==> config.mk <==
export PLATFORM = asap7
export DESIGN_NAME = audio_codec_seq
export DESIGN_NICKNAME = d
export VERILOG_FILES = /design/src/rtl/audio_codec_seq.sv
export SDC_FILE = /design/constraint.sdc
export NUM_CORES = 1
export LEC_CHECK = 0
export BUFFER_PORTS_ARGS = -buffer_cell BUFx2_ASAP7_75t_R
export CAP_MARGIN = 20
export CORE_AREA = 1.5 1.5 14.8 9.7
export CORNER = BC
export CTS_CLUSTER_SIZE = 24
export DETAILED_ROUTE_END_ITERATION = 8
export DIE_AREA = 0 0 16.3 11.2
export GPL_ROUTABILITY_DRIVEN = 1
export PLACE_DENSITY = 0.54
export SLEW_MARGIN = 20
export SYNTH_ARGS = -nofsm -noshare
export SYNTH_HDL_FRONTEND = slang
export SYNTH_SLANG_ARGS = --single-unit
==> constraint.sdc <==
# times in ps, capacitances in fF
create_clock -name clk -period 710 [get_ports clk]
set_clock_uncertainty 15 [all_clocks]
set_input_delay 213 -clock clk [delete_from_list [all_inputs] [get_ports clk]]
set_output_delay 213 -clock clk [all_outputs]
set_load 2 [all_outputs]
==> src/rtl/audio_codec_seq.sv <==
// Power-up / rate-change sequencer for the ADC -> PLL -> DAC audio path.
// Programs the PLL rate pins, waits for lock, qualifies ADC LRCK, then unmutes the DAC.
module audio_codec_seq #(
   parameter int         PLL_SETTLE_CYC    = 500000,
   parameter int         ADC_SETTLE_FRAMES = 1024,
   parameter int         LRCK_TIMEOUT_CYC  = 4096,
   parameter logic       PLL_CSEL          = 1'b0,
   parameter logic       ADC_FMT           = 1'b0,
   parameter logic [1:0] ADC_MD            = 2'b00
) (
   input  logic       clk,
   input  logic       rst,
   input  logic       i_adc_lrck,
   input  logic [1:0] i_rate_sel,
   input  logic       i_rate_req,
   input  logic       i_mute_req,
   output logic       o_pll_csel,
   output logic       o_pll_fs1,
   output logic       o_pll_fs2,
   output logic       o_pll_sr,
   output logic       o_adc_fmt,
   output logic       o_adc_md1,
   output logic       o_adc_md2,
   output logic       o_dac_nmute,
   output logic       o_ready,
   output logic       o_err,
   output logic [2:0] o_state
);

   localparam int PW = $clog2(PLL_SETTLE_CYC + 1);
   localparam int TW = $clog2(LRCK_TIMEOUT_CYC + 1);
   localparam int FW = $clog2(ADC_SETTLE_FRAMES + 1);
   // The ADC_SYNC edge is the first settle frame, so ADC_SETTLE counts the remaining ones.
   localparam int FRM_LAST_I = (ADC_SETTLE_FRAMES > 1) ? ADC_SETTLE_FRAMES - 2 : 0;
   localparam logic [PW-1:0] PLL_LAST = PW'(PLL_SETTLE_CYC - 1);
   localparam logic [TW-1:0] TMO_LAST = TW'(LRCK_TIMEOUT_CYC - 1);
   localparam logic [FW-1:0] FRM_LAST = FW'(FRM_LAST_I);

   typedef enum logic [2:0] {
      CFG        = 3'd0,
      PLL_WAIT   = 3'd1,
      ADC_SYNC   = 3'd2,
      ADC_SETTLE = 3'd3,
      RUN        = 3'd4,
      FAULT      = 3'd5
   } state_t;

   state_t        state_q, state_d;
   logic [1:0]    rate_q, rate_d;
   logic [2:0]    pins_q, pins_d;
   logic [PW-1:0] pll_cnt_q, pll_cnt_d;
   logic [TW-1:0] tmo_cnt_q, tmo_cnt_d;
   logic [FW-1:0] frm_cnt_q, frm_cnt_d;
   logic          lrck_s1_q, lrck_s2_q, lrck_s3_q;
   logic          ready_q, ready_d;
   logic          nmute_q, nmute_d;
   logic          err_q, err_d;
   logic          lrck_edge, tmo_fire, rate_new, entering;

   // {fs2,fs1,sr} for each requested sample rate.
   function automatic logic [2:0] rate_to_pins(input logic [1:0] rate);
      case (rate)
         2'b00:   return 3'b000;
         2'b01:   return 3'b010;
         2'b10:   return 3'b100;
         default: return 3'b001;
      endcase
   endfunction

   assign lrck_edge = lrck_s2_q & ~lrck_s3_q;
   assign tmo_fire  = (tmo_cnt_q == TMO_LAST) && !lrck_edge;
   assign rate_new  = i_rate_req && (i_rate_sel != rate_q);

   always_comb begin
      state_d = state_q;
      rate_d  = rate_q;
      pins_d  = pins_q;
      case (state_q)
         CFG: begin
            pins_d  = rate_to_pins(rate_q);
            state_d = PLL_WAIT;
            if (i_rate_req) begin
               rate_d  = i_rate_sel;
               state_d = CFG;
            end
         end
         PLL_WAIT: begin
            if (i_rate_req) begin
               rate_d  = i_rate_sel;
               state_d = CFG;
            end else if (pll_cnt_q == PLL_LAST) begin
               state_d = ADC_SYNC;
            end
         end
         ADC_SYNC: begin
            if (i_rate_req) begin
               rate_d  = i_rate_sel;
               state_d = CFG;
            end else if (tmo_fire) begin
               state_d = FAULT;
            end else if (lrck_edge) begin
               state_d = (ADC_SETTLE_FRAMES > 1) ? ADC_SETTLE : RUN;
            end
         end
         ADC_SETTLE: begin
            if (rate_new) begin
               rate_d  = i_rate_sel;
               state_d = CFG;
            end else if (tmo_fire) begin
               state_d = FAULT;
            end else if (lrck_edge && (frm_cnt_q == FRM_LAST)) begin
               state_d = RUN;
            end
         end
         RUN: begin
            if (rate_new) begin
               rate_d  = i_rate_sel;
               state_d = CFG;
            end else if (tmo_fire) begin
               state_d = FAULT;
            end
         end
         FAULT: begin
            if (i_rate_req) begin
               rate_d  = i_rate_sel;
               state_d = CFG;
            end
         end
         default: state_d = CFG;
      endcase
   end

   // All counters restart on state entry (CFG always counts as an entry) and saturate.
   always_comb begin
      entering  = (state_d != state_q) || (state_q == CFG);
      pll_cnt_d = pll_cnt_q;
      tmo_cnt_d = tmo_cnt_q;
      frm_cnt_d = frm_cnt_q;
      if (entering) begin
         pll_cnt_d = '0;
         tmo_cnt_d = '0;
         frm_cnt_d = '0;
      end else begin
         if (pll_cnt_q != PLL_LAST) pll_cnt_d = pll_cnt_q + 1'b1;
         if (lrck_edge)                   tmo_cnt_d = '0;
         else if (tmo_cnt_q != TMO_LAST)  tmo_cnt_d = tmo_cnt_q + 1'b1;
         if (lrck_edge && (frm_cnt_q != FRM_LAST)) frm_cnt_d = frm_cnt_q + 1'b1;
      end
   end

   always_comb begin
      ready_d = (state_d == RUN);
      nmute_d = (state_d == RUN) && !i_mute_req;
      err_d   = err_q;
      if ((state_d == FAULT) && (state_q != FAULT)) err_d = 1'b1;
      if (state_d == CFG)                           err_d = 1'b0;
   end

   always_ff @(posedge clk) begin
      if (rst) begin
         state_q   <= CFG;
         rate_q    <= 2'b00;
         pins_q    <= 3'b000;
         pll_cnt_q <= '0;
         tmo_cnt_q <= '0;
         frm_cnt_q <= '0;
         lrck_s1_q <= 1'b0;
         lrck_s2_q <= 1'b0;
         lrck_s3_q <= 1'b0;
         ready_q   <= 1'b0;
         nmute_q   <= 1'b0;
         err_q     <= 1'b0;
      end else begin
         state_q   <= state_d;
         rate_q    <= rate_d;
         pins_q    <= pins_d;
         pll_cnt_q <= pll_cnt_d;
         tmo_cnt_q <= tmo_cnt_d;
         frm_cnt_q <= frm_cnt_d;
         lrck_s1_q <= i_adc_lrck;
         lrck_s2_q <= lrck_s1_q;
         lrck_s3_q <= lrck_s2_q;
         ready_q   <= ready_d;
         nmute_q   <= nmute_d;
         err_q     <= err_d;
      end
   end

   assign o_pll_csel  = PLL_CSEL;
   assign o_adc_fmt   = ADC_FMT;
   assign o_adc_md1   = ADC_MD[0];
   assign o_adc_md2   = ADC_MD[1];
   assign o_pll_fs2   = pins_q[2];
   assign o_pll_fs1   = pins_q[1];
   assign o_pll_sr    = pins_q[0];
   assign o_dac_nmute = nmute_q;
   assign o_ready     = ready_q;
   assign o_err       = err_q;
   assign o_state     = state_q;

endmodule

==> metrics.md, run 1 <==
| Metric | Value |
|---|---|
| Largest family of logic cells by synthesized area | simple AND/OR/NAND/NOR gates |
| Placement Setup Slack | 230 ps |
| GRT Total Usage | under 10% |
| Ys Warns | 1 |
| Post-CTS sizing | 0 |
| DRC | 0 |
| Worst EP required | ~730 ps |
| Post-Syn Instances | about 300 |
| Detail Route Antenna Nets | 0 |
| Seq. cell area | 16.6 um^2 |
| Ant. Diodes | 0 |
| Setup crit start | i_rate_req |
| Ys async rst share | 0% |
| Comb pwr share | 6.5% |
| Max Buffers Root-to-Sink | 2 |
| Worst-path cell chain | BUFx2 > INVx1 > AND4x1 > OR4x1 > OA211x2 > AOI211x1 > XNOR2x2 > AND5x2 |
| Max-slew violations | 0 |
| Final Core Density | 43.6% |
| Clk sink count | between 50 and 60 |
| Top FF cell, synth | DFFHQNx1 |
| Final Hold Fails | 0 |
| Largest net degree at the start of global routing | between 40 and 50 |
| WP data arrival | between 400 and 500 ps |
| RSZ-0062 raised after global routing | no |
| Worst setup margin | approximately 280 ps |
| Clock transition at path regs | between 15 and 20 ps |
| CTS tree | done |
| Post-synthesis compound-gate area fraction | 10.4% |
| Worst path top cell family by delay | simple AND/OR/NAND/NOR gates |
| Chip Height | about 11 um |
| Most frequent cells after synthesis | DFFHQNx1 (57), INVx1 (27), OR3x1 (23) |
| Post-DR vias/cell | about 7.2 |
| Clk Latency, worst-skew pair | around 46 ps |
| Worst Path Max Fanout | 43 |
| Crit. End Element | register |
| Via count | 2737 |
| Crit path kind | primary input to register |
| P&R area growth vs syn | 9.40% |
| Top-count cell post-synth | DFFHQNx1 |
| Final worst-path cycle share | 61.2% |
| CP peak stage delay | between 60 and 70 ps |
| Initial core utilization | approximately two fifths |
| HP Start | lrck_s1_q |
| Cell Rows | 29 |
| Setup_tns | 0 ps |
| I/O pin count | 20 |
| Gp weighted congestion | roughly 0.55 |
| Hold WC Path Type | register to register |
| Slew @ Worst Pin | 133 ps |
| Final Critical Period | roughly 430 ps |
| CTS H-tree depth | 3 |
| Pwr per Cell Area | 6120 mW/mm^2 |
| Number of global-route vias before repair | around 2.4k |
| Max stage delay cell, worst path | XNOR2x2 |
| Pre-antenna DRT Iters | 2 |
| Seq pwr share | between 40 and 50% |
| Max cap viols | 0 |
| Share of layout cells above drive strength 1 | a little over a quarter |
| Wire per inst | around 1.8 um |
| Xor-xnor portion of the synthesized cell area | ~6.6% |
| Die X | 16.3 um |
| Synthesized-area fraction occupied by and/or/nand/nor cells | between 30 and 40% |
| Global-route wire length before repair | 1130 um |
| Clock power share | between 40 and 50% |
| Layout fillers | about 500 |
| Total CTS buffers | 9 |
| Area post-placement | approximately 43 um^2 |
| Peak VDD IR | 1920 uV |
| Root Buffer | BUFx4 |
| Synth unique cells | 30 |
| Worst slew margin | approximately three fifths |
| Postcts setup bufs | 0 |
| Leak | 27.1 nW |
| Adder-Cell Fraction of Synth Area | 0% |
| Seq/Total Area, Yosys | roughly two fifths |
| Outcome | finished, final reports clean |
| Mapped Avg Cell Area | approximately 0.14 um^2 |
| Largest cells by area after synthesis | DFFHQNx1 (40%), XOR2x2 (5.4%), AND4x1 (4.9%) |
| Hpwl dp | about 470 um |
| Achievable clock frequency | 2.30 GHz |
| Sw Pwr | roughly 0.000061 W |
| Cell-internal power | between 0.0002 and 0.00025 W |
| Cell Area, Synth | slightly above 40 um^2 |
| Die area | between 150 and 200 um^2 |
| Starting DRT DRC Count | between 50 and 60 |
| Fin nets | about 330 |
| Grt ovf | 0 |
| Yosys top cell area share | ~40% |
| R2r startpoint | frm_cnt_q[5] |
| Multi-input logic area | 22.0 um^2 |
| Yosys reg bits | 57 |
| WL final | 691 um |
| Core area | between 100 and 150 um^2 |
| CP Launch Type | primary input |
| Worst Path Buf+Inv | 2 |
| CTS Hold Bufs | 0 |
| # setup viols final | 0 |
| I/O Buffers | 15 |
| Cell area after layout | 45.3 um^2 |
| Switching Share | between 20% and 30% |
| Yosys top cell by area | DFFHQNx1 |
## state kept, by name, indices dropped and copies added (netlist names)
register,flops
frm_cnt_q,11
lrck_s1_q,1
lrck_s2_q,1
lrck_s3_q,1
o_dac_nmute,1
o_err,1
o_ready,1
o_state,3
pins_q,3
pll_cnt_q,19
rate_q,2
tmo_cnt_q,13
## kinds of logic (layout without fill, tap and decap cells)
family / Yosys count / after routing
other: 1 / 4
AO/OA/AOI/OAI: 38 / 38
XOR/XNOR: 17 / 17
buffers and inverters: 45 / 59
flip-flops: 57 / 57
AND/OR/NAND/NOR: 148 / 148
## final cells by class
type | count | share of cell area (%)
Clock buffer | 15 | 5.25
Multi-Input combinational cell | 203 | 48.6
Tie cell | 4 | 0.386
Tap cell | 58 | 3.73
Timing Repair Buffer | 16 | 2.61
Sequential cell | 57 | 36.7
Inverter | 27 | 2.61
Clock inverter | 1 | 0.161
## cell usage in the layout (no fill, tap or decap), types with 2 or more instances in the layout
cell and n:
AND5x1 5, NOR3x1 3, INVx1 27, NOR2x1 16
OR2x2 9, OR3x1 23, BUFx2 15, TIELOx1 4
AND4x1 20, OR4x1 14, OA211x2 6, AND4x2 7
DFFHQNx1 57, AND5x2 4, OR5x1 4, OAI21x1 12
BUFx4 9, XNOR2x2 3, OA21x2 6, AOI211x1 2
AOI21x1 3, BUFx24 2, AND2x2 3, XOR2x2 14
AND3x1 22, NAND2x1 17, AO21x1 7, BUFx4f 3
## final timing paths
kind,end,cells past startpoint,slack [ps]
worst max-delay path,tmo_cnt_q[1],8,276
worst min-delay path,lrck_s2_q,1,19
worst max register to register,tmo_cnt_q[1],7,361
worst min register to register,lrck_s2_q,1,19
## stage by stage
step	hold WS (ps)	cells	total power, W
floorplan	17.8	309	0.000147
global placement	19.1	365	0.000146
detailed placement	18.5	365	0.000146
CTS	18.9	381	0.000279
global route	19.1	381	0.000284
finish	18.7	381	0.000277
## metal layers
layer | wire [um] | share of wire, % | vias to the layer above | track usage [%]
M7 | 0 | 0 | - | 0
M6 | 0 | 0 | 0 | 0
M5 | 18 | 2.6 | 0 | 1.53
M4 | 55 | 8.0 | 24 | 2.52
M3 | 259 | 37 | 126 | 7.13
M2 | 357 | 52 | 1475 | 12.5
M1 | - | - | 1112 | -
## power groups by stage
stage               Sequential (W)  Clock [W]  Combinational, W
CTS                       0.000124   0.000137         0.0000181
floorplan                 0.000128          0         0.0000194
finish                    0.000124   0.000135         0.0000180
detailed placement        0.000128          0         0.0000181
global placement          0.000128          0         0.0000182
global route              0.000124   0.000141         0.0000189
## worst register-to-register path, stage delays in order (launching register included)
cell and delay, ps:
DFFHQNx1 47, OR4x1 33, OR5x1 42, OR4x1 30, OA211x2 31, AOI211x1 22, XNOR2x2 64, AND5x2 56
Note: power is estimated with default switching activity, not from simulation.
==> run 2, diff against run 1 <==
--- a/config.mk
+++ b/config.mk
@@ -5,13 +5,14 @@
 export SDC_FILE = /design/constraint.sdc
 export NUM_CORES = 1
 export LEC_CHECK = 0
+export ABC_AREA = 1
 export BUFFER_PORTS_ARGS = -buffer_cell BUFx2_ASAP7_75t_R
 export CAP_MARGIN = 20
-export CORE_AREA = 1.5 1.5 14.8 9.7
+export CORE_AREA = 1.5 1.5 16.3 10.6
 export CORNER = BC
 export CTS_CLUSTER_SIZE = 24
 export DETAILED_ROUTE_END_ITERATION = 8
-export DIE_AREA = 0 0 16.3 11.2
+export DIE_AREA = 0 0 17.8 12.1
 export GPL_ROUTABILITY_DRIVEN = 1
 export PLACE_DENSITY = 0.54
 export SLEW_MARGIN = 20
==> constraint.sdc (replaced) <==
# times in ps, capacitances in fF
create_clock -name clk -period 450 [get_ports clk]
set_clock_uncertainty 15 [all_clocks]
set_input_delay 135 -clock clk [delete_from_list [all_inputs] [get_ports clk]]
set_output_delay 135 -clock clk [all_outputs]
set_load 2 [all_outputs]
==> metrics.md, run 2 <==
| Metric | Value |
|---|---|
| Setup_tns | 0 ps (unchanged) |
| Outcome | finished, final reports clean |
| Crit path kind | primary input to register |
| Final Hold Fails | 0 (unchanged) |
| Ys Warns | 1 (unchanged) |
| Crit. End Element | register |
| Worst Path Buf+Inv | 1 (-1) |
| Max cap viols | 0 (unchanged) |
| I/O Buffers | 15 (unchanged) |
| Largest regs | pll_cnt_q x19, tmo_cnt_q x13, frm_cnt_q x11 |
| Hpwl dp | 638 um (+35%) |
| Worst-path cell chain | BUFx2 > XOR2x2 > AOI21x1 > AOI21x1 > AOI21x1 > OAI21x1 > XOR2x1 > NOR2x2 > NAND2x2 > NOR2x1 |
| Initial core utilization | 39.2% (-0.61 points) |
| Commonest non-fill, non-tap cell in the layout | NOR2x1 |
| Hold WC Path Type | register to register |
| Most frequent CP cell | AOI21x1 |
| Detail Route Antenna Nets | 0 (unchanged) |
| Max Buffers Root-to-Sink | 2 (unchanged) |
| Worst path top cell family by delay | simple AND/OR/NAND/NOR gates |
| # setup viols final | 0 (unchanged) |
| Final worst-path cycle share | between 70% and 80% |
| Root Buffer | BUFx4 |
| Clk Latency, worst-skew pair | 46 ps (about the same) |
| WL final | 813 um (+18%) |
| Yosys top cell by area | DFFHQNx1 |
| Yosys reg bits | 57 (unchanged) |
| Largest net degree at the start of global routing | 14 (-68%) |
| GRT Total Usage | 4.83% (+0.043 points) |
| Layout fillers | 682 (+38%) |
| Post-CTS sizing | 0 (unchanged) |
| Clk sink count | 57 (unchanged) |
| Via count | 3020 (+10%) |
| Pre-antenna DRT Iters | 3 (+1) |
| Most frequent cells in the layout | NOR2x1 (69), INVx1 (58), DFFHQNx1 (57) |
| Chip Height | 12.1 um (+8.0%) |
| Wire per inst | 1.63 um (-10%) |
| Post-DR vias/cell | 6.06 (-16%) |
| CTS Hold Bufs | 0 (unchanged) |
| Total chip power | 0.000388 W (+40%) |
| P&R area growth vs syn | 7.84% |
| CTS tree | done |
| Max FFs per register | 19 (unchanged) |
| CP Launch Type | primary input |
| Pwr per Cell Area | 6990 mW/mm^2 (+14%) |
| Clock transition at path regs | 14 ps (about the same) |
| Number of global-route vias before repair | 2920 (+21%) |
| I/O pin count | 20 (unchanged) |
| Max stage delay cell, worst path | NAND2x2 |
| CP peak stage delay | 49 ps (-15 ps) |
| Ant. Diodes | 0 (unchanged) |
| Mapped Avg Cell Area | 0.126 um^2 (-6.5%) |
| Die X | 17.8 um (+9.2%) |
| Leak | 33.3 nW (+23%) |
| Gp weighted congestion | 0.558 (+2.4%) |
| Max-slew violations | 0 (unchanged) |
| Ys async rst share | 0% (unchanged) |
| Final Critical Period | ~350 ps |
| Worst slew margin | 69.9% (+12 points) |
| Most frequent cells after synthesis | NOR2x1 (69), INVx1 (58), DFFHQNx1 (57) |
| Largest cells by area after synthesis | DFFHQNx1 (32%), NOR2x1 (12%), NAND2x1 (6.3%) |
| Yosys top cell area share | 32.3% (-7.9 points) |
| Core area | 131 um^2 (+26%) |
| Worst Path Max Fanout | 13 (-70%) |
| Synth unique cells | 33 (+10%) |
| CTS H-tree depth | 3 (unchanged) |
| Top FF cell, synth | DFFHQNx1 |
| WP data arrival | 377 ps (-78 ps) |
| Biggest register | pll_cnt_q |
| Grt ovf | 0 (unchanged) |
| Postcts setup bufs | 0 (unchanged) |
| WHS | 18.6 ps (-0.0629 ps) |
| Worst EP required | 475 ps (-255 ps) |
| Total CTS buffers | 9 (unchanged) |
| RSZ-0062 raised after global routing | no |
| Starting DRT DRC Count | 65 (+27%) |
| Cell Area, Synth | 51.5 um^2 (+24%) |
| Cell Rows | 33 (+14%) |
| Seq/Total Area, Yosys | 32.3% (-7.9 points) |
| Slew @ Worst Pin | 96.4 ps (-37.0 ps) |
| Global-route wire length before repair | 1360 um (+21%) |
| Achievable clock frequency | ~2.8 GHz |
| Fin nets | 435 (+34%) |
| Die area | 215 um^2 (+18%) |
| Share of layout cells above drive strength 1 | 27.1% (+0.46 points) |
| Top-count cell post-synth | NOR2x1 |
| Peak VDD IR | 1910 uV (-0.56%) |
| DRC | 0 (unchanged) |
| Post-Syn Instances | 407 (+33%) |
[run 2: layout make-up]
| cell class | count | area (um^2) | share of cell area [%] |
|---|---|---|---|
| clock inverters | 1 | 0.0729 | 0.131 |
| inverters | 62 | 2.86 | 5.15 |
| multi-input cells | 277 | 30.9 | 55.6 |
| repair buffers | 17 | 1.33 | 2.39 |
| clock buffers | 14 | 1.69 | 3.05 |
| well taps | 66 | 1.92 | 3.47 |
| flip-flops and latches | 57 | 16.6 | 29.9 |
| tie cells | 4 | 0.175 | 0.315 |
[run 2: power by group]
group          switching, W  internal [W]
Sequential       0.00000183      0.000193
Clock             0.0000718     0.0000918
Combinational     0.0000182     0.0000109
Total             0.0000919      0.000296
[run 2: stage by stage]
step | instance area (um^2) | utilization [%] | cells | setup slack [ps]
2_1_floorplan | 51.6 | - | 410 | 98.7
3_3_place_gp | 53.8 | 40.9 | 483 | 52.5
3_5_place_dp | 53.8 | 40.9 | 483 | 47.2
4_1_cts | 55.5 | 42.3 | 498 | 103
5_1_grt | 55.5 | 42.3 | 498 | 93.5
6_report | 55.5 | 42.3 | 498 | 98.6
[run 2: kinds of logic (layout without fill, tap and decap cells)]
group,Yosys count,count (layout),synth area share (%)
XOR/XNOR,24,24,7.50
AO/OA/AOI/OAI,57,57,12.1
flip-flops,57,57,32.3
AND/OR/NAND/NOR,196,196,40.3
buffers and inverters,72,94,7.70
other,1,4,0.0850
[run 2: worst paths after layout]
| check | startpoint | cells past startpoint | slack (ps) | end |
|---|---|---|---|---|
| worst max-delay path | i_rate_sel[0] | 10 | 99 | tmo_cnt_q[6] |
| worst min-delay path | lrck_s1_q | 1 | 19 | lrck_s2_q |
| worst max register to register | o_state[2] | 9 | 129 | tmo_cnt_q[6] |
| worst min register to register | lrck_s1_q | 1 | 19 | lrck_s2_q |
[run 2: layer usage]
| layer | vias up | wire length, um | global-route usage, % |
|---|---|---|---|
| M1 | 1306 | - | - |
| M2 | 1608 | 438 | 13.0 |
| M3 | 83 | 312 | 7.49 |
| M4 | 23 | 43 | 1.97 |
| M5 | 0 | 19 | 1.31 |
| M6 | 0 | 0 | 0 |
| M7 | - | 0 | 0 |
==> run 3, diff against run 2 <==
==> constraint.sdc (replaced) <==
# times in ps, capacitances in fF
create_clock -name clk -period 340 [get_ports clk]
set_clock_uncertainty 15 [all_clocks]
set_input_delay 102 -clock clk [delete_from_list [all_inputs] [get_ports clk]]
set_output_delay 102 -clock clk [all_outputs]
set_load 2 [all_outputs]
==> metrics.md, run 3 (synthesized netlist as in run 2, its figures left out) <==
| Metric | Value |
|---|---|
| Die area | 215 um^2 (unchanged) |
| Setup slack, reg-to-reg | 60 ps (-69 ps) |
| GRT Total Usage | 4.86% (+0.025 points) |
| Wire per inst | 1.62 um (-0.95%) |
| Gp weighted congestion | 0.558 (about the same) |
| CTS H-tree depth | 3 (unchanged) |
| Worst Path Max Fanout | 10 (-3) |
| Root Buffer | BUFx4 |
| Hold path endpoint | lrck_s2_q |
| Detail Route Antenna Nets | 0 (unchanged) |
| Core area | 131 um^2 (unchanged) |
| Most frequent cells in the layout | NOR2x1 (69), INVx1 (58), DFFHQNx1 (57) |
| Max Buffers Root-to-Sink | 2 (unchanged) |
| Clock power share | 44.8% (+2.6 points) |
| Largest net degree at the start of global routing | 11 (-3) |
| Share of layout cells above drive strength 1 | 28.1% (+1.0 points) |
| Total CTS buffers | 9 (unchanged) |
| Achievable clock frequency | around 3.6 GHz |
| Largest regs | pll_cnt_q x19, tmo_cnt_q x13, frm_cnt_q x11 |
| Clk sink count | 57 (unchanged) |
| Chip Height | 12.1 um (unchanged) |
| # setup viols final | 0 (unchanged) |
| RSZ-0062 raised after global routing | no |
| CTS Hold Bufs | 0 (unchanged) |
| Postcts setup bufs | 0 (unchanged) |
| Seq pwr share | 47.7% (-2.6 points) |
| Final worst-path cycle share | 82.2% |
| Routed wl M4 | 53 um (+23%) |
| Setup_tns | 0 ps (unchanged) |
| P&R area growth vs syn | 9.57% |
| Die X | 17.8 um (unchanged) |
| Cell-internal power | 0.000418 W (+41%) |
| Commonest non-fill, non-tap cell in the layout | NOR2x1 |
| Worst slew margin | 86.0% (+16 points) |
| Max-slew violations | 0 (unchanged) |
| FF-to-FF End | frm_cnt_q[8] |
| Cell Rows | 33 (unchanged) |
| Hold Path Depth | 1 (unchanged) |
| DRC | 0 (unchanged) |
| Hold WC Path Type | register to register |
| I/O pin count | 20 (unchanged) |
| Initial core utilization | 39.2% (unchanged) |
| Max cap viols | 0 (unchanged) |
| Routed wl M3 | 312 um (unchanged) |
| Peak VDD IR | 3200 uV (+67%) |
| WL M2 | 429 um (-2.1%) |
| Final Hold Fails | 0 (unchanged) |
| Hpwl dp | 647 um (+1.4%) |
| Worst EP required | 361 ps (-114 ps) |
| CP Launch Type | register |
| WL final | 815 um (+0.25%) |
| Comb pwr share | 7.5% (about the same) |
| Ant. Diodes | 0 (unchanged) |
| Layout fillers | 669 (-1.9%) |
| Clk Latency, worst-skew pair | 46 ps (about the same) |
| R2r startpoint | tmo_cnt_q[2] |
| CTS tree | done |
| Biggest register | pll_cnt_q |
| Final Critical Period | between 200 and 300 ps |
| Via count | 3091 (+2.4%) |
| Sw Pwr | 0.000123 W (+34%) |
| Crit. End Element | register |
| Crit path kind | register to register |
| Max FFs per register | 19 (unchanged) |
| Leak | 34.6 nW (+3.9%) |
| I/O Buffers | 15 (unchanged) |
| Post-DR vias/cell | 6.13 (+1.1%) |
| Outcome | finished, final reports clean |
| Switching Share | 22.8% (-0.92 points) |
| Starting DRT DRC Count | 56 (-14%) |
| WP data arrival | 301 ps (-76 ps) |
| Slew @ Worst Pin | 44.7 ps (-51.7 ps) |
| Pre-antenna DRT Iters | 3 (unchanged) |
| Multi-input logic area | 30.9 um^2 (unchanged) |
| Global-route wire length before repair | 1360 um (+0.22%) |
| Number of global-route vias before repair | 2802 (-4.0%) |
| Grt ovf | 0 (unchanged) |
| Post-CTS sizing | 0 (unchanged) |
| WHS | 18.2 ps (-0.407 ps) |
| Clock transition at path regs | 16 ps (+2 ps) |
| HP Start | lrck_s1_q |
| Seq. cell area | 16.6 um^2 (unchanged) |
| Fin nets | 441 (+1.4%) |
| R2r worst-path depth | 13 (+4) |
| Pwr per Cell Area | 9600 mW/mm^2 (+37%) |
run 3: cell types whose count changed in the layout (fill, tap and decap cells not counted), sizes merged:
cell	before	now
BUF	31	38
INV	63	62
run 3: how the worst max path moves through the flow:
stage                        startpoint            end  cells after the start
final                      tmo_cnt_q[2]   frm_cnt_q[8]                     13
after global routing       tmo_cnt_q[2]  pll_cnt_q[16]                     13
after CTS                  tmo_cnt_q[2]  pll_cnt_q[16]                     13
after detailed placement  i_rate_sel[0]  pll_cnt_q[16]                     13
after global placement    i_rate_sel[0]  pll_cnt_q[16]                     13
after floorplan           i_rate_sel[0]   tmo_cnt_q[0]                     10
run 3: area by class of cell:
class,count,area share (%)
Tap cell,66,3.41
Multi-Input combinational cell,277,54.7
Inverter,62,5.07
Timing Repair Buffer,23,3.49
Tie cell,4,0.310
Clock buffer,15,3.57
Sequential cell,57,29.5
run 3: power groups by stage:
stage                     Combinational (W)  Sequential (W)  Clock (W)
after detailed placement          0.0000407        0.000267          0
final                             0.0000406        0.000258   0.000243
after CTS                         0.0000408        0.000258   0.000246
after floorplan                   0.0000344        0.000267          0
after global placement            0.0000406        0.000267          0
after global routing              0.0000424        0.000258   0.000254
run 3: metal layers:
layer	share of wire, %	GRT usage, %
M7	0	0
M6	0	0
M5	2.2	1.35
M4	6.5	1.83
M3	38	7.25
M2	53	13.5
run 3: critical path, cell delays in order, from the launching register on:
cell      delay (ps)
DFFHQNx1          49
NOR2x1            17
NAND2x2           16
NOR2x2            13
AND3x2            30
NOR2x1            15
INVx1             12
AOI21x1           14
NAND2x1           16
INVx1              9
NOR2x1            13
NAND2x2           13
BUFx6f            21
NOR3x1             9
run 3: stage by stage:
step / instances / setup slack, ps / instance area [um^2] / utilization, % / total power, W
2_1_floorplan: 410 / 21.7 / 51.6 / - / 0.000301
3_5_place_dp: 489 / 13.4 / 54.4 / 41.4 / 0.000308
3_3_place_gp: 489 / 15.4 / 54.4 / 41.4 / 0.000308
4_1_cts: 504 / 60.7 / 56.4 / 42.9 / 0.000546
6_report: 504 / 60.4 / 56.4 / 42.9 / 0.000542
5_1_grt: 504 / 46.2 / 56.4 / 42.9 / 0.000555
